This design was run with modified .lib files in place of the original ASAP7 PDK's. Gate delays, capacitances and power were changed (see the excerpt below), so these are not the results of the original ASAP7. The PDK's .lef, .gds and wire RC files are unchanged.

<file path="src/rtl/dff_ram_8x72_bist.sv">
// March C- self-test initiator for the 8x72 DFF RAM: drives every test read/write,
// compares read data through a latency-matched pipe and reports pass/fail plus first failure.
module dff_ram_8x72_bist #(
  parameter int                DATA_W     = 72,
  parameter int                ADDR_W     = 3,
  parameter int                RD_LATENCY = 1,
  parameter logic [DATA_W-1:0] BG_PATTERN = '0
) (
  input  logic              clk,
  input  logic              rst_n,
  input  logic              start,
  output logic              busy,
  output logic              done,
  output logic              pass,
  output logic [3:0]        fail_count,
  output logic [ADDR_W-1:0] fail_addr,
  output logic [2:0]        fail_elem,
  output logic              mem_wr,
  output logic [ADDR_W-1:0] mem_address,
  output logic [DATA_W-1:0] mem_wdata,
  input  logic [DATA_W-1:0] mem_rdata,
  output logic [1:0]        dbg_state
);

  localparam int              DEPTH      = 1 << ADDR_W;
  localparam int              OP_W       = ADDR_W + 4;
  localparam logic [OP_W-1:0] OP_DEPTH   = OP_W'(DEPTH);
  localparam logic [OP_W-1:0] OP_LAST    = OP_W'(10 * DEPTH - 1);
  localparam logic [1:0]      DRAIN_LAST = 2'(RD_LATENCY);

  typedef enum logic [1:0] {S_IDLE, S_RUN, S_DRAIN, S_DONE} state_t;

  state_t              state_q, state_d;
  logic [OP_W-1:0]     op_cnt_q, op_cnt_d;
  logic [1:0]          drain_cnt_q, drain_cnt_d;
  logic                busy_q, busy_d, done_q, done_d, pass_q, pass_d;
  logic [3:0]          fail_count_q, fail_count_d;
  logic [ADDR_W-1:0]   fail_addr_q, fail_addr_d;
  logic [2:0]          fail_elem_q, fail_elem_d;
  logic                mem_wr_q, mem_wr_d;
  logic [ADDR_W-1:0]   mem_address_q, mem_address_d;
  logic [DATA_W-1:0]   mem_wdata_q, mem_wdata_d;

  // Stage 0 lines up with the registered read address; the last stage lines up with mem_rdata.
  logic                pipe_vld_q  [RD_LATENCY+1];
  logic                pipe_vld_d  [RD_LATENCY+1];
  logic [DATA_W-1:0]   pipe_exp_q  [RD_LATENCY+1];
  logic [DATA_W-1:0]   pipe_exp_d  [RD_LATENCY+1];
  logic [ADDR_W-1:0]   pipe_addr_q [RD_LATENCY+1];
  logic [ADDR_W-1:0]   pipe_addr_d [RD_LATENCY+1];
  logic [2:0]          pipe_elem_q [RD_LATENCY+1];
  logic [2:0]          pipe_elem_d [RD_LATENCY+1];

  logic [OP_W-1:0]     k;
  logic [2:0]          grp;
  logic [2:0]          op_elem;
  logic [ADDR_W-1:0]   op_addr;
  logic                op_rd, op_one;
  logic                issue, miss;

  // Op index -> (element, address, read/write, data polarity). Groups 0..3 are the r/w elements E1..E4.
  always_comb begin
    k       = op_cnt_q - OP_DEPTH;
    grp     = k[OP_W-1:ADDR_W+1];
    op_elem = 3'd0;
    op_addr = op_cnt_q[ADDR_W-1:0];
    op_rd   = 1'b0;
    op_one  = 1'b0;
    if (op_cnt_q < OP_DEPTH) begin
      op_elem = 3'd0;
    end else if (grp < 3'd4) begin
      op_elem = grp + 3'd1;
      op_addr = k[ADDR_W:1];
      if (grp[1]) op_addr = ~op_addr;
      op_rd  = ~k[0];
      op_one = op_rd ? grp[0] : ~grp[0];
    end else begin
      op_elem = 3'd5;
      op_addr = k[ADDR_W-1:0];
      op_rd   = 1'b1;
    end
  end

  always_comb begin
    state_d       = state_q;
    op_cnt_d      = op_cnt_q;
    drain_cnt_d   = drain_cnt_q;
    busy_d        = busy_q;
    done_d        = done_q;
    pass_d        = pass_q;
    fail_count_d  = fail_count_q;
    fail_addr_d   = fail_addr_q;
    fail_elem_d   = fail_elem_q;
    mem_wr_d      = 1'b0;
    mem_address_d = mem_address_q;
    mem_wdata_d   = mem_wdata_q;
    issue         = 1'b0;

    pipe_vld_d[0]  = 1'b0;
    pipe_exp_d[0]  = pipe_exp_q[0];
    pipe_addr_d[0] = pipe_addr_q[0];
    pipe_elem_d[0] = pipe_elem_q[0];
    for (int i = 1; i <= RD_LATENCY; i++) begin
      pipe_vld_d[i]  = pipe_vld_q[i-1];
      pipe_exp_d[i]  = pipe_exp_q[i-1];
      pipe_addr_d[i] = pipe_addr_q[i-1];
      pipe_elem_d[i] = pipe_elem_q[i-1];
    end

    miss = pipe_vld_q[RD_LATENCY] && (mem_rdata != pipe_exp_q[RD_LATENCY]);
    if (miss) begin
      if (fail_count_q != 4'hF) fail_count_d = fail_count_q + 4'd1;
      if (fail_count_q == 4'd0) begin
        fail_addr_d = pipe_addr_q[RD_LATENCY];
        fail_elem_d = pipe_elem_q[RD_LATENCY];
      end
    end

    case (state_q)
      S_IDLE, S_DONE: begin
        if (start) begin
          state_d      = S_RUN;
          busy_d       = 1'b1;
          done_d       = 1'b0;
          pass_d       = 1'b0;
          fail_count_d = 4'd0;
          fail_addr_d  = '0;
          fail_elem_d  = 3'd0;
          issue        = 1'b1;
        end
      end
      S_RUN: begin
        issue = 1'b1;
        if (op_cnt_q == OP_LAST) begin
          state_d     = S_DRAIN;
          drain_cnt_d = 2'd0;
        end
      end
      S_DRAIN: begin
        drain_cnt_d = drain_cnt_q + 2'd1;
        if (drain_cnt_q == DRAIN_LAST) begin
          state_d = S_DONE;
          busy_d  = 1'b0;
          done_d  = 1'b1;
          pass_d  = (fail_count_d == 4'd0);
        end
      end
      default: state_d = S_IDLE;
    endcase

    if (issue) begin
      mem_wr_d      = ~op_rd;
      mem_address_d = op_addr;
      mem_wdata_d   = op_one ? ~BG_PATTERN : BG_PATTERN;
      op_cnt_d      = (op_cnt_q == OP_LAST) ? '0 : op_cnt_q + 1'b1;
      if (op_rd) begin
        pipe_vld_d[0]  = 1'b1;
        pipe_exp_d[0]  = op_one ? ~BG_PATTERN : BG_PATTERN;
        pipe_addr_d[0] = op_addr;
        pipe_elem_d[0] = op_elem;
      end
    end
  end

  always_ff @(posedge clk) begin
    if (!rst_n) begin
      state_q       <= S_IDLE;
      op_cnt_q      <= '0;
      drain_cnt_q   <= 2'd0;
      busy_q        <= 1'b0;
      done_q        <= 1'b0;
      pass_q        <= 1'b0;
      fail_count_q  <= 4'd0;
      fail_addr_q   <= '0;
      fail_elem_q   <= 3'd0;
      mem_wr_q      <= 1'b0;
      mem_address_q <= '0;
      mem_wdata_q   <= '0;
      pipe_vld_q    <= '{default: 1'b0};
      pipe_exp_q    <= '{default: '0};
      pipe_addr_q   <= '{default: '0};
      pipe_elem_q   <= '{default: '0};
    end else begin
      state_q       <= state_d;
      op_cnt_q      <= op_cnt_d;
      drain_cnt_q   <= drain_cnt_d;
      busy_q        <= busy_d;
      done_q        <= done_d;
      pass_q        <= pass_d;
      fail_count_q  <= fail_count_d;
      fail_addr_q   <= fail_addr_d;
      fail_elem_q   <= fail_elem_d;
      mem_wr_q      <= mem_wr_d;
      mem_address_q <= mem_address_d;
      mem_wdata_q   <= mem_wdata_d;
      pipe_vld_q    <= pipe_vld_d;
      pipe_exp_q    <= pipe_exp_d;
      pipe_addr_q   <= pipe_addr_d;
      pipe_elem_q   <= pipe_elem_d;
    end
  end

  assign busy        = busy_q;
  assign done        = done_q;
  assign pass        = pass_q;
  assign fail_count  = fail_count_q;
  assign fail_addr   = fail_addr_q;
  assign fail_elem   = fail_elem_q;
  assign mem_wr      = mem_wr_q;
  assign mem_address = mem_address_q;
  assign mem_wdata   = mem_wdata_q;
  assign dbg_state   = state_q;

endmodule
</file>
<file path="config.mk">
export PLATFORM = asap7
export DESIGN_NAME = dff_ram_8x72_bist
export DESIGN_NICKNAME = d
export VERILOG_FILES = /design/src/rtl/dff_ram_8x72_bist.sv
export SDC_FILE = /design/constraint.sdc
export NUM_CORES = 1
export LEC_CHECK = 0
export BC_NLDM_LIB_FILES = /design/modified/asap7sc7p5t_AO_RVT_FF_nldm_211120.lib /design/modified/asap7sc7p5t_INVBUF_RVT_FF_nldm_220122.lib /design/modified/asap7sc7p5t_OA_RVT_FF_nldm_211120.lib /design/modified/asap7sc7p5t_SIMPLE_RVT_FF_nldm_211120.lib /design/modified/asap7sc7p5t_SEQ_RVT_FF_nldm_220123.lib
export BUFFER_PORTS_ARGS = -buffer_cell BUFx3_ASAP7_75t_R
export CELL_PAD_IN_SITES_DETAIL_PLACEMENT = 2
export CELL_PAD_IN_SITES_GLOBAL_PLACEMENT = 2
export CORE_MARGIN = 1
export CORE_UTILIZATION = 27
export CORNER = BC
export CTS_BUF_LIST = BUFx8_ASAP7_75t_R
export DETAILED_ROUTE_END_ITERATION = 10
export HOLD_SLACK_MARGIN = 8.0
export PLACE_DENSITY_LB_ADDON = 0.1
export RECOVER_POWER = 50
export SYNTH_ARGS = -nofsm -noshare
export SYNTH_HDL_FRONTEND = slang
export SYNTH_SLANG_ARGS = --single-unit
</file>
<file path="constraint.sdc">
# times in ps, capacitances in fF
create_clock -name clk -period 200 [get_ports clk]
set_clock_uncertainty 5 [all_clocks]
set_input_delay 20 -clock clk [delete_from_list [all_inputs] [get_ports clk]]
set_output_delay 20 -clock clk [all_outputs]
set_load 5 [all_outputs]
</file>
<file path="asap7_excerpts/config.mk">
# Excerpt of asap7/config.mk
# The design's config.mk overrides what is set with ?=.
export DONT_USE_CELLS          = *x1p*_ASAP7* *xp*_ASAP7*
export DONT_USE_CELLS          += SDF* ICG*
export PLACE_DENSITY ?= 0.60
export MIN_ROUTING_LAYER       ?= M2
export MIN_CLK_ROUTING_LAYER   ?= M4
export MAX_ROUTING_LAYER       ?= M7
</file>
<file path="asap7_excerpts/tech.lef">
# Excerpt of asap7/lef/asap7_tech_1x_201209.lef
LAYER M1
  TYPE ROUTING ;
  DIRECTION VERTICAL ;
  PITCH 0.036 ;
  WIDTH 0.018 ;
END M1
LAYER M2
  TYPE ROUTING ;
  DIRECTION HORIZONTAL ;
  WIDTH 0.018 ;
  PITCH 0.045 0.036 ;
END M2
LAYER M3
  TYPE ROUTING ;
  DIRECTION VERTICAL ;
  PITCH 0.036 ;
  WIDTH 0.018 ;
END M3
LAYER M4
  TYPE ROUTING ;
  DIRECTION HORIZONTAL ;
  PITCH 0.048 ;
  WIDTH 0.024 ;
END M4
LAYER M5
  TYPE ROUTING ;
  DIRECTION VERTICAL ;
  PITCH 0.048 ;
  WIDTH 0.024 ;
END M5
LAYER M6
  TYPE ROUTING ;
  DIRECTION HORIZONTAL ;
  PITCH 0.064 ;
  WIDTH 0.032 ;
END M6
LAYER M7
  TYPE ROUTING ;
  DIRECTION VERTICAL ;
  PITCH 0.064 ;
  WIDTH 0.032 ;
  TYPE ROUTING ;
  DIRECTION VERTICAL ;
END M7
# Excerpt of asap7/lef/asap7sc7p5t_28_R_1x_220121a.lef
SITE asap7sc7p5t
  CLASS CORE ;
  SIZE 0.054 BY 0.270 ;
END asap7sc7p5t
</file>
<file path="asap7_excerpts/setRC.tcl">
# Excerpt of asap7/setRC.tcl
# Resistance in kohm and capacitance in fF, per um of wire. Final timing uses extracted values instead.
set_layer_rc -layer M2 -resistance 4.62311E-02 -capacitance 1.84542E-01
set_layer_rc -layer M3 -resistance 3.63251E-02 -capacitance 1.53955E-01
set_layer_rc -layer M4 -resistance 2.03083E-02 -capacitance 1.89434E-01
set_layer_rc -layer M5 -resistance 1.93005E-02 -capacitance 1.71593E-01
set_layer_rc -layer M6 -resistance 1.18619E-02 -capacitance 1.76146E-01
set_layer_rc -layer M7 -resistance 1.25311E-02 -capacitance 1.47030E-01
set_wire_rc -signal -resistance 3.23151E-02 -capacitance 1.73323E-01
set_wire_rc -clock -resistance 5.13971E-02 -capacitance 1.44549E-01
</file>
<file path="asap7_excerpts/modified/cells.lib">
/* modified .lib: these are not the original PDK's values */
/* An excerpt, not the whole library; the values are the modified ones that the flow read. Cells:
   for some kinds of gate, the type with the most total area after synthesis of run 1. It also
   covers part of the worst setup path after synthesis of run 1. Some of that path's arcs have their
   delay table, with only the index points near the path's slews and loads. The other tables are
   samples, cut to their first index points. All files have the units and conditions of the first.
   Everything else is left out. */
/* /design/modified/asap7sc7p5t_AO_RVT_FF_nldm_211120.lib (modified) */
library (asap7sc7p5t_AO_RVT_FF_nldm_211120) {
  delay_model : table_lookup;
  capacitive_load_unit (1,ff);
  leakage_power_unit : "1pW";
  time_unit : "1ps";
  voltage_unit : "1V";
  nom_voltage : 0.77;
  lu_table_template (delay_template_7x7_x1) {
    variable_1 : input_net_transition;
    variable_2 : total_output_net_capacitance;
  }
  cell (AO21x1_ASAP7_75t_R) {
    area : 0.08748;
    leakage_power () {
      value : 182.894;
    }
    pin (Y) {
      direction : output;
      function : "(A1 * A2) + (B)";
      max_capacitance : 46.08;
      timing () {
        related_pin : "A1";
        timing_sense : positive_unate;
        timing_type : combinational;
        cell_rise (delay_template_7x7_x1) {
          index_1 ("5, 10");
          index_2 ("0.72, 1.44");
          values ( \
            "7.3833, 8.74536", \
            "7.90902, 9.2733" \
          );
        }
      }
    }
    pin (A1) {
      direction : input;
      capacitance : 0.471206;
    }
    pin (A2) {
      direction : input;
      capacitance : 0.481971;
    }
    pin (B) {
      direction : input;
      capacitance : 0.482192;
    }
  }
}
/* /design/modified/asap7sc7p5t_INVBUF_RVT_FF_nldm_220122.lib (modified) */
library (asap7sc7p5t_INVBUF_RVT_FF_nldm_211120) {
  lu_table_template (delay_template_7x7_x1) {
    variable_1 : input_net_transition;
    variable_2 : total_output_net_capacitance;
  }
  power_lut_template (power_template_7x7_x1) {
    variable_1 : input_transition_time;
    variable_2 : total_output_net_capacitance;
  }
  cell (BUFx2_ASAP7_75t_R) {
    area : 0.0729;
    leakage_power () {
      value : 200.921;
    }
    pin (Y) {
      direction : output;
      function : "A";
      max_capacitance : 92.16;
      timing () {
        related_pin : "A";
        timing_sense : positive_unate;
        timing_type : combinational;
        cell_rise (delay_template_7x7_x1) {
          index_1 ("160, 320");
          index_2 ("2.88, 5.76, 11.52");
          values ( \
            "22.3587, 25.2247, 30.2736", \
            "27.0516, 30.1985, 35.3508" \
          );
        }
      }
      internal_power () {
        related_pin : "A";
        rise_power (power_template_7x7_x1) {
          index_1 ("5, 10");
          index_2 ("1.44, 2.88, 5.76");
          values ( \
            "0.261356, 0.273283, 0.285942", \
            "0.253533, 0.263919, 0.27597" \
          );
        }
      }
    }
    pin (A) {
      direction : input;
      capacitance : 0.623205;
    }
  }
  cell (INVx1_ASAP7_75t_R) {
    area : 0.04374;
    leakage_power () {
      value : 59.6876;
    }
    pin (Y) {
      direction : output;
      function : "!A";
      max_capacitance : 46.08;
      timing () {
        related_pin : "A";
        timing_sense : negative_unate;
        timing_type : combinational;
        cell_rise (delay_template_7x7_x1) {
          index_1 ("5, 10, 20");
          index_2 ("23.04, 46.08");
          values ( \
            "61.8955, 120.335", \
            "63.4198, 121.945", \
            "66.6906, 125.185" \
          );
        }
      }
    }
    pin (A) {
      direction : input;
      capacitance : 0.526461;
    }
  }
}
/* /design/modified/asap7sc7p5t_OA_RVT_FF_nldm_211120.lib (modified) */
library (asap7sc7p5t_OA_RVT_FF_nldm_211120) {
  lu_table_template (delay_template_7x7_x1) {
    variable_1 : input_net_transition;
    variable_2 : total_output_net_capacitance;
  }
  cell (OA211x2_ASAP7_75t_R) {
    area : 0.11664;
    leakage_power () {
      value : 172.496;
    }
    pin (Y) {
      direction : output;
      function : "(A1 * B * C) + (A2 * B * C)";
      max_capacitance : 92.16;
      timing () {
        related_pin : "A1";
        timing_sense : positive_unate;
        timing_type : combinational;
        cell_rise (delay_template_7x7_x1) {
          index_1 ("5, 10");
          index_2 ("1.44, 2.88");
          values ( \
            "14.3257, 16.4602", \
            "15.3762, 17.4399" \
          );
        }
      }
    }
    pin (A1) {
      direction : input;
      capacitance : 0.600694;
    }
    pin (A2) {
      direction : input;
      capacitance : 0.633165;
    }
    pin (B) {
      direction : input;
      capacitance : 0.485089;
    }
    pin (C) {
      direction : input;
      capacitance : 0.49646;
    }
  }
}
/* /design/modified/asap7sc7p5t_SIMPLE_RVT_FF_nldm_211120.lib (modified) */
library (asap7sc7p5t_SIMPLE_RVT_FF_nldm_250407) {
  lu_table_template (delay_template_7x7) {
    variable_1 : input_net_transition;
    variable_2 : total_output_net_capacitance;
  }
  power_lut_template (power_template_7x7) {
    variable_1 : input_transition_time;
    variable_2 : total_output_net_capacitance;
  }
  cell (AND3x1_ASAP7_75t_R) {
    area : 0.08748;
    cell_leakage_power : 134.123;
    leakage_power () {
      value : 134.123;
    }
    pin (Y) {
      direction : output;
      function : "(A * B * C)";
      max_capacitance : 46.08;
      timing () {
        related_pin : "A";
        timing_sense : positive_unate;
        timing_type : combinational;
        cell_rise (delay_template_7x7) {
          index_1 ("5, 10");
          index_2 ("0.72, 1.44");
          values ( \
            "11.3844, 13.2347", \
            "12.292, 14.132" \
          );
        }
      }
    }
    pin (A) {
      direction : input;
      capacitance : 0.574923;
    }
    pin (B) {
      direction : input;
      capacitance : 0.538953;
    }
    pin (C) {
      direction : input;
      capacitance : 0.567967;
    }
  }
  cell (MAJx2_ASAP7_75t_R) {
    area : 0.13122;
    cell_leakage_power : 301.833;
    leakage_power () {
      value : 301.833;
    }
    pin (Y) {
      direction : output;
      function : "(A * B) + (A * C) + (B * C)";
      max_capacitance : 92.16;
      timing () {
        related_pin : "A";
        timing_sense : positive_unate;
        timing_type : combinational;
        cell_rise (delay_template_7x7) {
          index_1 ("5, 10, 20");
          index_2 ("1.44, 2.88");
          values ( \
            "12.3919, 14.3091", \
            "13.4689, 15.3831", \
            "15.5993, 17.5079" \
          );
        }
      }
    }
    pin (A) {
      direction : input;
      capacitance : 0.52147;
    }
    pin (B) {
      direction : input;
      capacitance : 0.988053;
    }
    pin (C) {
      direction : input;
      capacitance : 0.850877;
    }
  }
  cell (NAND2x1_ASAP7_75t_R) {
    area : 0.08748;
    cell_leakage_power : 136.553;
    leakage_power () {
      value : 136.553;
    }
    pin (Y) {
      direction : output;
      function : "(!A) + (!B)";
      max_capacitance : 46.08;
      timing () {
        related_pin : "A";
        timing_sense : negative_unate;
        timing_type : combinational;
        cell_rise (delay_template_7x7) {
          index_1 ("5, 10");
          index_2 ("0.72, 1.44, 2.88");
          values ( \
            "6.1264, 7.70819, 10.7829", \
            "7.42124, 9.01248, 12.1082" \
          );
        }
      }
    }
    pin (A) {
      direction : input;
      capacitance : 1.14372;
    }
    pin (B) {
      direction : input;
      capacitance : 1.14538;
    }
  }
  cell (NOR2x1_ASAP7_75t_R) {
    area : 0.08748;
    cell_leakage_power : 96.7918;
    leakage_power () {
      value : 96.7918;
    }
    pin (Y) {
      direction : output;
      function : "(!A * !B)";
      max_capacitance : 46.08;
      timing () {
        related_pin : "A";
        timing_sense : negative_unate;
        timing_type : combinational;
        cell_rise (delay_template_7x7) {
          index_1 ("5, 10");
          index_2 ("0.72, 1.44");
          values ( \
            "5.07968, 6.49394", \
            "5.9921, 7.4515" \
          );
        }
      }
    }
    pin (A) {
      direction : input;
      capacitance : 0.958707;
    }
    pin (B) {
      direction : input;
      capacitance : 0.971687;
    }
  }
  cell (OR3x1_ASAP7_75t_R) {
    area : 0.08748;
    cell_leakage_power : 103.386;
    leakage_power () {
      value : 103.386;
    }
    pin (Y) {
      direction : output;
      function : "(A) + (B) + (C)";
      max_capacitance : 46.08;
      timing () {
        related_pin : "A";
        timing_sense : positive_unate;
        timing_type : combinational;
        cell_rise (delay_template_7x7) {
          index_1 ("5, 10, 20");
          index_2 ("0.72, 1.44");
          values ( \
            "8.4877, 10.2562", \
            "9.68337, 11.4541", \
            "11.3166, 13.1128" \
          );
        }
      }
      internal_power () {
        related_pin : "C";
        rise_power (power_template_7x7) {
          index_1 ("5, 10");
          index_2 ("0.72, 1.44");
          values ( \
            "0.477912, 0.493552", \
            "0.466014, 0.478451" \
          );
        }
      }
    }
    pin (A) {
      direction : input;
      capacitance : 0.640621;
    }
    pin (B) {
      direction : input;
      capacitance : 0.600923;
    }
    pin (C) {
      direction : input;
      capacitance : 0.633343;
    }
  }
  cell (XNOR2x2_ASAP7_75t_R) {
    area : 0.16038;
    cell_leakage_power : 327.254;
    leakage_power () {
      value : 327.254;
    }
    pin (Y) {
      direction : output;
      function : "(A * B) + (!A * !B)";
      max_capacitance : 92.16;
      timing () {
        related_pin : "A";
        timing_sense : non_unate;
        timing_type : combinational;
        cell_rise (delay_template_7x7) {
          index_1 ("5, 10");
          index_2 ("1.44, 2.88, 5.76");
          values ( \
            "16.1735, 17.9421, 21.1173", \
            "17.0747, 18.8475, 22.0196" \
          );
        }
      }
    }
    pin (A) {
      direction : input;
      capacitance : 0.984838;
    }
    pin (B) {
      direction : input;
      capacitance : 0.923049;
    }
  }
}
/* /design/modified/asap7sc7p5t_SEQ_RVT_FF_nldm_220123.lib (modified) */
library (asap7sc7p5t_SEQ_RVT_FF_nldm_220123) {
  lu_table_template (delay_template_7x7) {
    variable_1 : input_net_transition;
    variable_2 : total_output_net_capacitance;
  }
  power_lut_template (passive_power_template_7x1) {
    variable_1 : input_transition_time;
  }
  cell (DFFHQNx1_ASAP7_75t_R) {
    area : 0.2916;
    leakage_power () {
      value : 317.973;
    }
    pin (QN) {
      direction : output;
      function : "IQN";
      max_capacitance : 46.08;
      timing () {
        related_pin : "CLK";
        timing_sense : non_unate;
        timing_type : rising_edge;
        cell_fall (delay_template_7x7) {
          index_1 ("5, 10");
          index_2 ("0.72, 1.44");
          values ( \
            "21.2659, 23.6207", \
            "22.2724, 24.6293" \
          );
        }
      }
    }
    pin (CLK) {
      direction : input;
      capacitance : 0.443708;
      internal_power () {
        when : "(!D * !QN)";
        fall_power (passive_power_template_7x1) {
          index_1 ("5, 10, 20");
          values ( \
            "0.737237, 0.731286, 0.72599" \
          );
        }
      }
    }
    pin (D) {
      direction : input;
      capacitance : 0.528147;
    }
    ff (IQN,IQNN) {
      clocked_on : "CLK";
      next_state : "!D";
    }
  }
}
</file>
# results with the modified .lib
### Yosys cells after proc, flatten, opt, wreduce, memory -nomap -nowiden

Cells that the tools add are included.

* register bits after elaboration: 258
* bits of input ports: 75
* output and inout port bits: 91

* $add $sub $neg: 5
* magnitude comparators: 2
* equal/unequal tests: 10
* muxes and demuxes: 41
* bitwise logic cells: 4
* reduce and logical (&&, ||, !) cells: 12

Operators with widths (count)
* 72-bit two-way mux: 1
* 72-bit != test: 1
* 3-bit two-way mux: 13
* 4-bit two-way mux: 4
* 1-bit two-way mux: 12
* 4-bit zero test: 2
* 2-bit two-way mux: 4
* 1-bit one-hot mux with 2 select lines: 4
* 7-bit by 1-bit adder with 7-bit output (second input constant): 1
* 7-bit == test (second input constant): 1
* 7-bit by 4-bit less-than comparator with 1-bit output (second input constant): 1
* 7-bit two-way mux: 1
* 7-bit by 4-bit subtractor with 7-bit output (second input constant): 1
* 2-bit != test (second input constant): 3
* 2-bit one-hot mux with 3 select lines: 1
* 2-bit AND reduction: 3
* 3-bit AND reduction: 2
* 4-bit by 1-bit adder with 4-bit output (second input constant): 1
* 2-bit by 1-bit == test with 1-bit output (second input constant): 2
* 2-bit == test (second input constant): 2
* 4-bit != test (second input constant): 1
* 2-bit one-hot mux with 2 select lines: 1
* 2-bit nonzero test: 2
* 3-bit by 1-bit adder with 3-bit output (second input constant): 1
* 7 further kinds: 9

### Logic depth before layout (Yosys ltp)

Gate-level depths: netlist of run 1.

* word-level depth: 6
* gate-level depth with buffers: 9
* depth with buffers taken out: 7

### Least setup slack after synthesis of run 1

No wires, ideal clock.

* kind: flip-flop to output port
* from: register, netlist name mem_wdata[70]
* to: output port mem_wdata[10]
* data arrival time: 178.7 ps
* data required time: 175.0 ps
* slack: -3.7 ps
* stages on the path, launching flop included: 3
* path through: DFFHQNx1 -> INVx1 -> BUFx2

RTL lines
* to (decl): RTL line 20 `output logic [DATA_W-1:0] mem_wdata,`

### Final worst setup path of run 1

* from: register pipe_exp_q[70] in the netlist's numbering
* to: register fail_count_q[2], in the netlist fail_count[2]

* word-level cells in the longest chain between the ends: 5

Ends and longest elaborated chain
* from (decl): RTL line 47 `logic [DATA_W-1:0] pipe_exp_q [RD_LATENCY+1];`
* from (signal assigned): RTL line 197 `pipe_exp_q <= pipe_exp_d;`
* 72-bit != test *: RTL line 110 `miss = pipe_vld_q[RD_LATENCY] && (mem_rdata != pipe_exp_q[RD_LATENCY]);`
* 1-bit logical AND *: RTL line 110
* 4-bit two-way mux *: RTL line 111 `if (miss) begin`
* 4-bit two-way mux: RTL line 121 `if (start) begin`
* 4-bit two-way mux *: RTL line 119 `case (state_q)`
* to (signal assigned): RTL line 190 `fail_count_q <= fail_count_d;`
* to (decl): RTL line 37 `logic [3:0] fail_count_q, fail_count_d;`

Mark *: on every way between the ends. The rest lies on a longest branch, timed or not.
A chain may end at the register's enable or synchronous reset.

### The excerpt's cells in the synthesized netlist of run 1

Cells by type
* DFFHQNx1: count 45, area of all instances 13.122 um2
* BUFx2: count 87, area of all instances 6.342 um2
* OR3x1: count 27, area of all instances 2.362 um2
* AND3x1: count 21, area of all instances 1.837 um2
* INVx1: count 42, area of all instances 1.837 um2
* NAND2x1: count 19, area of all instances 1.662 um2
* NOR2x1: count 19, area of all instances 1.662 um2
* OA211x2: count 13, area of all instances 1.516 um2
* AO21x1: count 14, area of all instances 1.225 um2
* XNOR2x2: count 3, area of all instances 0.481 um2
* MAJx2: count 1, area of all instances 0.131 um2
* types not in the excerpt (25): count 94, area of all instances 10.614 um2
* all cells: count 385, area of all instances 42.792 um2

### Worst setup path after synthesis of run 1, arc by arc

No wires, ideal clock.

* kind: flip-flop to output port
* launch clock arrival: 0.0 ps

Arcs
* DFFHQNx1: timing arc CLK to QN, edge in and out rise to fall, input slew 0.0 ps, fanout 1, load 0.53 fF, cell delay 19.6 ps
* INVx1: timing arc A to Y, edge in and out fall to rise, input slew 7.7 ps, fanout 73, load 49.84 fF, cell delay 130.8 ps
* BUFx2: timing arc A to Y, edge in and out rise to rise, input slew 287.1 ps, fanout 1, load 5.00 fF, cell delay 28.4 ps

* data arrival time: 178.7 ps
* data required time: 175.0 ps
* slack: -3.7 ps

# results with the modified .lib
==> results.json, run 1 <==
{
  "post_drt_wl_per_cell_um": 1.984,
  "drt-m2-wl_um": 423,
  "clk_pin_slew_ps": 8,
  "viasPerCell": 6.145,
  "rows": 46,
  "final_common_cell": "BUFx3",
  "nets": 549,
  "drive_gt1_share_pct": 48.21,
  "worstPathArrival_ps": 177,
  "p_switching_uw": 225.7,
  "leakage_uw": 0.07353,
  "dp_hpwl_um": 933.7,
  "synth_cell_types": 36,
  "die_w_um": 14.59,
  "cts_tree": "done",
  "power_frac_seq_pct": 43.7,
  "dieHeight_um": 14.59,
  "antennaDiodeCount": 0,
  "worst-setup-path-type": "flop to flop",
  "endpoint_kind": "flop",
  "slowest_stage": "AND4x2",
  "area_growth_syn_to_layout_pct": 26.95,
  "clock_tree.buffer_depth": 2,
  "grt_pass1_vias": 3603,
  "relSlewSlack_pct": 77.44,
  "yosysSeqAreaShare_pct": 30.66,
  "crit_top_cell": "INVx1",
  "core_region_area_um2": 155.6,
  "period_minus_slack_ps": 164.4,
  "clk_latency_ps": 24,
  "io_pins": 166,
  "comb_power_share_pct": 26.4,
  "cp.required_ps": 212,
  "vias": 3484,
  "root_buffer": "BUFx8",
  "drt-initial-drc-count": 63,
  "final_cell_mix": "125 x BUFx3, 45 x DFFHQNx1, 44 x INVx1, 44 x BUFx2, 27 x OR3x1",
  "power.density_mw_per_mm2": 15280,
  "ys.warnings.count": 1,
  "overflow": 0,
  "route.antenna.remaining_nets": 0,
  "switching_share_pct": 27.18,
  "cp-start-kind": "flop",
  "drt_first_pass_iters": 3,
  "clock-sinks": 45,
  "hold_viol_final": 0,
  "synth_nets": 460,
  "ys_ff_latch": 45,
  "dieArea_um2": 212.8,
  "cap_viol_max_count": 0,
  "cell_internal_pwr_uw": 604.6,
  "grt_max_degree": 60,
  "crit_fanout": 13,
  "portBuffers": 165,
  "finalWirelength_mm": 1.125,
  "worst_pin_slew_ps": 72.20,
  "numCtsBuffers": 5,
  "route.detailed.drc": 0,
  "cts_setup_buffers": 0,
  "finalSetupViolCount": 0,
  "slew_viol_final": 0,
  "r2r_setup_slack_ps": 36,
  "setup_tns_ps": 0,
  "peakVddDrop_v": 0.003722,
  "worstPathCellList": "INVx1 > BUFx3 > AND5x1 > INVx1 > AOI22x1 > AND4x2 > OR3x4 > OA211x2",
  "routabilityCongestion": 0.5248,
  "synth_cells": 385,
  "synth.avg_cell_area_um2": 0.1111,
  "h-tree-depth": 2,
  "slowest_delay_ps": 29,
  "p_total_uw": 830.3,
  "fmax_mhz": 6082,
  "clock_power_share_pct": 29.9,
  "grt_first_pass_wirelength_mm": 1.755,
  "grt_usage_pct": 6.363,
  "syn_area_um2": 42.79,
  "m4_length_um": 64,
  "status": "finished, final reports clean",
  "period_share_pct": 82.22,
  "min_path_type": "input pin to flop",
  "start_util_pct": 27.50,
  "wl_m3_um": 516,
  "rsz0062_at_grt": "no"
}
==> logic make-up (layout without fill, tap and decap cells) <==
kind of cell             count (synthesis)  count (layout)  share of synthesized area, %
adder cells (fa/ha/maj)                  1               1                        0.3066
AND/OR/NAND/NOR                        141             141                         30.73
XOR/XNOR                                 5               5                         1.874
flip-flops                              45              45                         30.66
AO/OA/AOI/OAI                           62              62                         16.83
buffers and inverters                  131             221                         19.59
==> through the flow <==
stage               cells  worst slack (ps)  utilization (%)  area [um2]  hold WS, ps
floorplan             385             43.38                -       42.81        14.80
global placement      558             22.27            34.60       53.84        16.02
detailed placement    558             21.92            34.60       53.84        16.13
CTS                   567             34.71            35.34       54.98        9.599
global route          567             27.01            34.91       54.33        10.15
finish                567             35.57            34.91       54.33        10.24
==> layout make-up <==
class | instances | area, um2
sequential | 45 | 13.12
clock buffer | 5 | 0.8748
tap | 92 | 2.683
timing repair buffer | 170 | 14.29
fill | 1014 | 101.3
multi-input combinational | 209 | 21.29
clock inverter | 3 | 0.1895
inverter | 43 | 1.881
==> worst max-delay path: cells and delay by family, from the launching register on <==
kind / cells / cell delay [ps]
AOI/OAI and AO/OA: 2 / 19
buffers and inverters: 3 / 39
DFF: 1 / 21
and+or+nand+nor: 3 / 69
==> what timing repair did <==
item / CTS / global route
hold endpoints to repair: 9 / 0
resized for setup: 0 / 0
hold buffers: 1 / 0
==> routing by layer <==
metal	global-route usage, %	vias up	part of all wire (%)
M7	0	-	0
M6	0	0	0
M5	4.014	0	11
M4	2.000	126	5.7
M3	12.70	190	46
M2	12.48	1735	38
M1	-	1433	-
==> state kept, by name (all words and copies together), names as in the netlist, 3 cells and up <==
| signal | flops |
|---|---|
| pipe_elem_q | 3 |
| fail_addr | 3 |
| pipe_elem_d | 3 |
| fail_count | 4 |
| pipe_addr_q | 3 |
| fail_elem | 3 |
| op_cnt_q | 7 |
| mem_address | 3 |
| pipe_addr_d | 3 |
==> cell usage after synthesis (all sizes together) <==
cell / count / area (um2)
AOI22: 3 / 0.4374
INV: 43 / 1.895
AOI211: 2 / 0.3499
OAI22: 1 / 0.1458
BUF: 88 / 6.488
AND4: 16 / 1.662
AO22: 1 / 0.1312
XNOR2: 3 / 0.4811
OR3: 30 / 2.697
OA22: 5 / 0.7290
XOR2: 2 / 0.3208
AO221: 2 / 0.2916
AND3: 22 / 1.939
OR2: 3 / 0.2624
OR5: 1 / 0.1166
DFFHQN: 45 / 13.12
OA21: 9 / 0.9185
OA211: 13 / 1.516
OR4: 18 / 1.837
AOI21: 3 / 0.3499
AO21: 14 / 1.225
NOR2: 20 / 1.808
NAND2: 19 / 1.662
AND5: 4 / 0.4666
AO32: 1 / 0.1166
OA222: 1 / 0.1750
MAJ: 1 / 0.1312
OAI21: 7 / 0.8165
AND2: 8 / 0.6998
==> worst paths after layout <==
check | startpoint | to | cells past startpoint
worst min-delay path | start | fail_count[3] | 3
worst max-delay path | pipe_exp_q[70] | fail_count[2] | 8
worst min register to register | pipe_vld_d[0] | pipe_vld_q[0] | 1
worst max register to register | pipe_exp_q[70] | fail_count[2] | 8
==> power by group through the flow <==
stage | clock [uW] | combinational [uW] | sequential, uW
after global routing | 267 | 227 | 362
after CTS | 254 | 227 | 363
final | 248 | 220 | 363
after detailed placement | 0 | 227 | 371
after global placement | 0 | 224 | 370
after floorplan | 0 | 148 | 365
(Power assumes the default switching activity.)
==> run 2: changes to the inputs <==
--- a/config.mk
+++ b/config.mk
@@ -5,12 +5,13 @@
 export SDC_FILE = /design/constraint.sdc
 export NUM_CORES = 1
 export LEC_CHECK = 0
+export ABC_AREA = 1
 export BC_NLDM_LIB_FILES = /design/modified/asap7sc7p5t_AO_RVT_FF_nldm_211120.lib /design/modified/asap7sc7p5t_INVBUF_RVT_FF_nldm_220122.lib /design/modified/asap7sc7p5t_OA_RVT_FF_nldm_211120.lib /design/modified/asap7sc7p5t_SIMPLE_RVT_FF_nldm_211120.lib /design/modified/asap7sc7p5t_SEQ_RVT_FF_nldm_220123.lib
 export BUFFER_PORTS_ARGS = -buffer_cell BUFx3_ASAP7_75t_R
 export CELL_PAD_IN_SITES_DETAIL_PLACEMENT = 2
 export CELL_PAD_IN_SITES_GLOBAL_PLACEMENT = 2
 export CORE_MARGIN = 1
-export CORE_UTILIZATION = 27
+export CORE_UTILIZATION = 26
 export CORNER = BC
 export CTS_BUF_LIST = BUFx8_ASAP7_75t_R
 export DETAILED_ROUTE_END_ITERATION = 10
==> constraint.sdc (replaced) <==
# times in ps, capacitances in fF
create_clock -name clk -period 150 [get_ports clk]
set_clock_uncertainty 5 [all_clocks]
set_input_delay 15 -clock clk [delete_from_list [all_inputs] [get_ports clk]]
set_output_delay 15 -clock clk [all_outputs]
set_load 5 [all_outputs]
# results with the modified .lib
==> results.json, run 2 <==
{
  "h-tree-depth": 2,
  "finalSetupViolCount": 0,
  "dieArea_um2": 242.7,
  "overflow": 0,
  "clk_pin_slew_ps": 8,
  "fmax_mhz": 6700,
  "synth.top_cell.area_share_pct": 27.37,
  "wl_m3_um": 480,
  "yosysMostFrequentCell": "BUFx2",
  "yosys.area.top_type": "DFFHQNx1",
  "status": "finished, final reports clean",
  "crit_fanout": 5,
  "fill_cells": 1111,
  "area_growth_syn_to_layout_pct": 30.02,
  "dieHeight_um": 15.58,
  "portBuffers": 165,
  "rows": 49,
  "synth_nets": 500,
  "cp.required_ps": 163,
  "cp-start-kind": "flop",
  "rsz0062_at_grt": "yes",
  "grt_first_pass_wirelength_mm": 1.882,
  "ys_ff_latch": 45,
  "start_util_pct": 26.84,
  "worst-setup-path-type": "flop to flop",
  "drt-initial-drc-count": 28,
  "clk_latency_ps": 24,
  "seqCellArea_um2": 13.15,
  "route.antenna.remaining_nets": 0,
  "synth_cell_types": 36,
  "ys.warnings.count": 1,
  "post_drt_wl_per_cell_um": 1.856,
  "synth.avg_cell_area_um2": 0.1128,
  "cts_setup_buffers": 0,
  "synth_cells": 425,
  "leakage_uw": 0.08926,
  "largest_reg_flops": 7,
  "relSlewSlack_pct": 86.51,
  "cts_tree": "done",
  "grt_max_degree": 61,
  "final_cell_mix": "157 x BUFx3, 58 x NOR2x1, 48 x NAND2x1",
  "viasPerCell": 5.608,
  "fin_util_pct": 34.90,
  "endpoint_kind": "flop",
  "core_region_area_um2": 178.6,
  "synth_flop_cell": "DFFHQNx1",
  "async_reset_ff_share_pct": 0,
  "period_share_pct": 99.50,
  "grt_pass1_vias": 3732,
  "slew_viol_final": 0,
  "final_common_cell": "BUFx3",
  "grt_usage_pct": 5.932,
  "numCtsBuffers": 5,
  "cap_viol_max_count": 0,
  "largest-register": "op_cnt_q",
  "finalWirelength_mm": 1.188,
  "io_pins": 166,
  "worstPathArrival_ps": 162,
  "period_minus_slack_ps": 149.2,
  "synth.top_cells.by_count": "75 x BUFx2, 58 x NOR2x1, 48 x NAND2x1",
  "cts_resized": 0,
  "route.detailed.drc": 0,
  "hold_viol_final": 0,
  "clock-sinks": 45,
  "pre_cts_slack_ps": -2.438,
  "yosysSeqAreaShare_pct": 27.37,
  "setup_slack_ps": 0.7522,
  "power.density_mw_per_mm2": 23180,
  "m4_length_um": 121,
  "clock_tree.buffer_depth": 2,
  "dp_hpwl_mm": 1.042,
  "drive_gt1_share_pct": 46.49,
  "nets": 616,
  "multiInputGateArea_um2": 26.51,
  "die_w_um": 15.58,
  "synthTopCellsByArea": "DFFHQNx1 27%, BUFx2 11%, NOR2x1 11%",
  "peakVddDrop_v": 0.006790,
  "worst_pin_slew_ps": 43.17,
  "routabilityCongestion": 0.5227,
  "min_path_type": "input pin to flop",
  "drt_first_pass_iters": 3,
  "antennaDiodeCount": 0,
  "drt-m2-wl_um": 508,
  "vias": 3589,
  "root_buffer": "BUFx8",
  "syn_area_um2": 47.94,
  "p_total_uw": 1445
}
## run 2: kinds of logic (layout without fill, tap and decap cells)
kind of cell             after synthesis  count (layout)  share of synthesized area [%]
AND/OR/NAND/NOR                      171             171                          35.55
XOR/XNOR                               5               5                          1.673
adder cells (fa/ha/maj)                1               1                         0.2737
flip-flops                            45              45                          27.37
buffers and inverters                127             244                          17.34
AO/OA/AOI/OAI                         76              76                          17.79
## run 2: layout make-up
cell class	instances	share of cell area [%]
multi-input cells	253	42.53
repair buffers	187	26.25
flip-flops and latches	45	21.10
well taps	98	4.585
inverters	49	3.766
clock buffers	5	1.404
clock inverters	3	0.3743
## run 2: path summary, 6_finish.rpt
| path | cells past startpoint | end | start | slack (ps) |
|---|---|---|---|---|
| worst max-delay path | 14 | pass | pipe_exp_q[70] | 0.8 |
| worst min-delay path | 6 | pass | start | 13 |
| worst max register to register | 14 | pass | pipe_exp_q[70] | 0.8 |
| worst min register to register | 1 | pipe_addr_q[0] | pipe_addr_d[0] | 16 |
## run 2: timing repair
item                                   CTS  global route
endpoints found under the hold margin   10             0
hold buffers                             4             0
setup endpoints to repair                0             7
## run 2: critical path, stage by stage, from the launching register on
cell      delay, ps
DFFHQNx2         31
BUFx3            12
NOR2x1            7
NAND2x1           7
NOR3x1            6
AOI21x1           8
INVx2             5
NAND2x1           7
NOR2x1            8
AOI21x1          11
NOR2x1            6
AO21x1           11
NOR2x1            6
AOI21x1           6
NOR2x2            4
## run 2: where the power goes
group | internal (uW) | switching, uW | leakage (uW)
clock network | 190 | 151 | 0.00206
registers | 488 | 11.0 | 0.0158
logic | 275 | 330 | 0.0714
## run 2: per-layer routing
metal	global-route usage, %	part of all wire [%]
M2	13.89	43
M3	10.57	40
M4	2.463	10
M5	2.224	6.5
M6	0	0
M7	0	0
## run 2: through the flow
step           hold WS (ps)  instances  setup TNS (ps)  cell area (um2)
6_report              13.37        640               0            62.33
5_1_grt               13.88        640          -20.24            62.33
4_1_cts               13.26        640               0            62.69
3_5_place_dp          17.05        628          -3.225            61.29
3_3_place_gp          16.77        628        -0.03209            61.29
2_1_floorplan         15.79        425               0            47.98
==> run 3: changes to the inputs <==
--- a/config.mk
+++ b/config.mk
@@ -16,8 +16,9 @@
 export CTS_BUF_LIST = BUFx8_ASAP7_75t_R
 export DETAILED_ROUTE_END_ITERATION = 10
 export HOLD_SLACK_MARGIN = 8.0
-export PLACE_DENSITY_LB_ADDON = 0.1
+export PLACE_DENSITY_LB_ADDON = 0.25
 export RECOVER_POWER = 50
+export SKIP_CTS_REPAIR_TIMING = 1
 export SYNTH_ARGS = -nofsm -noshare
 export SYNTH_HDL_FRONTEND = slang
 export SYNTH_SLANG_ARGS = --single-unit
# results with the modified .lib
==> results.json, run 3 (synthesis gave the netlist of run 2 again) <==
{
  "status": "finished, final reports clean",
  "wl_m3_um": 491,
  "whs_path_depth": 5,
  "clk_pin_slew_ps": 8,
  "routabilityCongestion": 0.5192,
  "grt_pass1_vias": 3879,
  "post_drt_wl_per_cell_um": 1.849,
  "cp.required_ps": 162,
  "cap_viol_max_count": 0,
  "relSlewSlack_pct": 84.48,
  "vias": 3665,
  "power_frac_seq_pct": 34.5,
  "grt_usage_pct": 5.849,
  "setup_tns_ps": 0,
  "numPlacedInstances": 629,
  "largest-register": "op_cnt_q",
  "crit_fanout": 9,
  "hold-path-endpoint": "pass",
  "m4_length_um": 121,
  "die_w_um": 15.58,
  "start_util_pct": 26.84,
  "p_switching_uw": 493.1,
  "cell_internal_pwr_uw": 955.4,
  "slew_viol_final": 0,
  "worst_pin_slew_ps": 49.67,
  "postPlaceCellArea_um2": 61.09,
  "final_common_cell": "BUFx3",
  "seqCellArea_um2": 13.15,
  "finalSetupViolCount": 0,
  "worst-setup-path-type": "flop to flop",
  "route.antenna.remaining_nets": 0,
  "dieArea_um2": 242.7,
  "fmax_mhz": 6697,
  "viasPerCell": 5.718,
  "period_share_pct": 99.55,
  "hold_viol_final": 0,
  "grt_max_degree": 73,
  "rows": 49,
  "final_cell_mix": "183 x BUFx3, 58 x NOR2x1, 48 x NAND2x1",
  "io_pins": 166,
  "r2r_cells": 14,
  "antennaDiodeCount": 0,
  "dieHeight_um": 15.58,
  "r2r_setup_slack_ps": 0.7,
  "numCtsBuffers": 5,
  "fill_cells": 1097,
  "clock_tree.buffer_depth": 2,
  "h-tree-depth": 2,
  "clk_latency_ps": 24,
  "portBuffers": 165,
  "drt-initial-drc-count": 54,
  "hold_ws_ps": 6.687,
  "route.detailed.drc": 0,
  "multiInputGateArea_um2": 26.51,
  "rr_startpoint": "pipe_exp_q[70]",
  "overflow": 0,
  "root_buffer": "BUFx8",
  "comb_power_share_pct": 41.5,
  "min_path_type": "input pin to flop",
  "area_growth_syn_to_layout_pct": 31.05,
  "worstPathArrival_ps": 162,
  "dp_hpwl_mm": 1.044,
  "switching_share_pct": 34.04,
  "hold_start": "start",
  "clock-sinks": 45,
  "endpoint_kind": "flop",
  "setup_slack_ps": 0.6691,
  "fin_area_um2": 62.83,
  "leakage_uw": 0.09123,
  "clock_power_share_pct": 24.0,
  "cts_tree": "done",
  "finalWirelength_mm": 1.185,
  "pre_cts_slack_ps": -4.430,
  "rsz0062_at_grt": "yes",
  "rr_endpoint": "pass",
  "core_region_area_um2": 178.6,
  "largest_reg_flops": 7,
  "drt-m2-wl_um": 487,
  "power.density_mw_per_mm2": 23060,
  "finalNonFillerCells": 641,
  "nets": 617,
  "cp-start-kind": "flop",
  "grt_first_pass_wirelength_mm": 1.870,
  "period_minus_slack_ps": 149.3,
  "peakVddDrop_v": 0.006276,
  "drt_first_pass_iters": 4,
  "drive_gt1_share_pct": 46.96
}
## run 3: cell types whose count changed in the layout (fill, tap and decap cells not counted)
cell | previous run | this run
BUFx6f | 1 | 3
INVx3 | 1 | 2
BUFx2 | 28 | 2
CKINVDCx5p33 | 0 | 1
INVx2 | 4 | 5
INVx1 | 43 | 41
BUFx3 | 157 | 183
INVx5 | 1 | 0
BUFx24 | 1 | 0
## run 3: per-stage QoR
| stage | util (%) | total power, uW |
|---|---|---|
| 2_1_floorplan | - | 934.1 |
| 5_1_grt | 35.18 | 1491 |
| 3_3_place_gp | 34.20 | 1110 |
| 4_1_cts | 34.96 | 1458 |
| 6_report | 35.18 | 1449 |
| 3_5_place_dp | 34.20 | 1116 |
## run 3: worst max-delay path by stage
stage | cells past startpoint | endpoint | slack (ps) | startpoint
final | 14 | pass | 0.7 | pipe_exp_q[70]
after global routing | 14 | pass | -6 | pipe_exp_q[70]
after CTS | 12 | pass | -2 | pipe_exp_q[70]
after detailed placement | 12 | pass | -4 | pipe_exp_q[70]
after global placement | 10 | fail_addr[0] | -2 | pipe_exp_q[70]
after floorplan | 13 | fail_addr[0] | 0.3 | pipe_exp_q[70]
## run 3: routing by layer
metal  vias to the layer above  track usage (%)
M7                           -                0
M6                           0                0
M5                           4            2.475
M4                          76            2.222
M3                         193            10.85
M2                        1862            13.13
M1                        1530                -
## run 3: area by class of cell
class / instances / share of cell area, %
Clock inverter: 3 / 0.7658
Tap cell: 98 / 4.549
Sequential cell: 45 / 20.93
Multi-Input combinational cell: 253 / 42.19
Clock buffer: 5 / 1.392
Inverter: 49 / 3.760
Timing Repair Buffer: 188 / 26.41
## run 3: worst max-delay path: stages (launching register included)
cell,delay (ps)
DFFHQNx2,30
INVx6,9
BUFx3,10
NAND2x2,5
NOR3x1,6
AOI22x1,9
NOR2x1,8
NAND2x1,7
NOR2x1,7
AOI21x1,11
NOR2x1,6
AO21x1,11
NOR2x1,6
AOI21x1,6
NOR2x2,4
## run 3: power by group through the flow
stage | Combinational (uW) | Clock (uW) | Sequential (uW)
2_1_floorplan | 423 | 0 | 511
3_3_place_gp | 599 | 0 | 511
3_5_place_dp | 605 | 0 | 511
4_1_cts | 606 | 352 | 501
5_1_grt | 623 | 367 | 500
6_report | 602 | 347 | 500
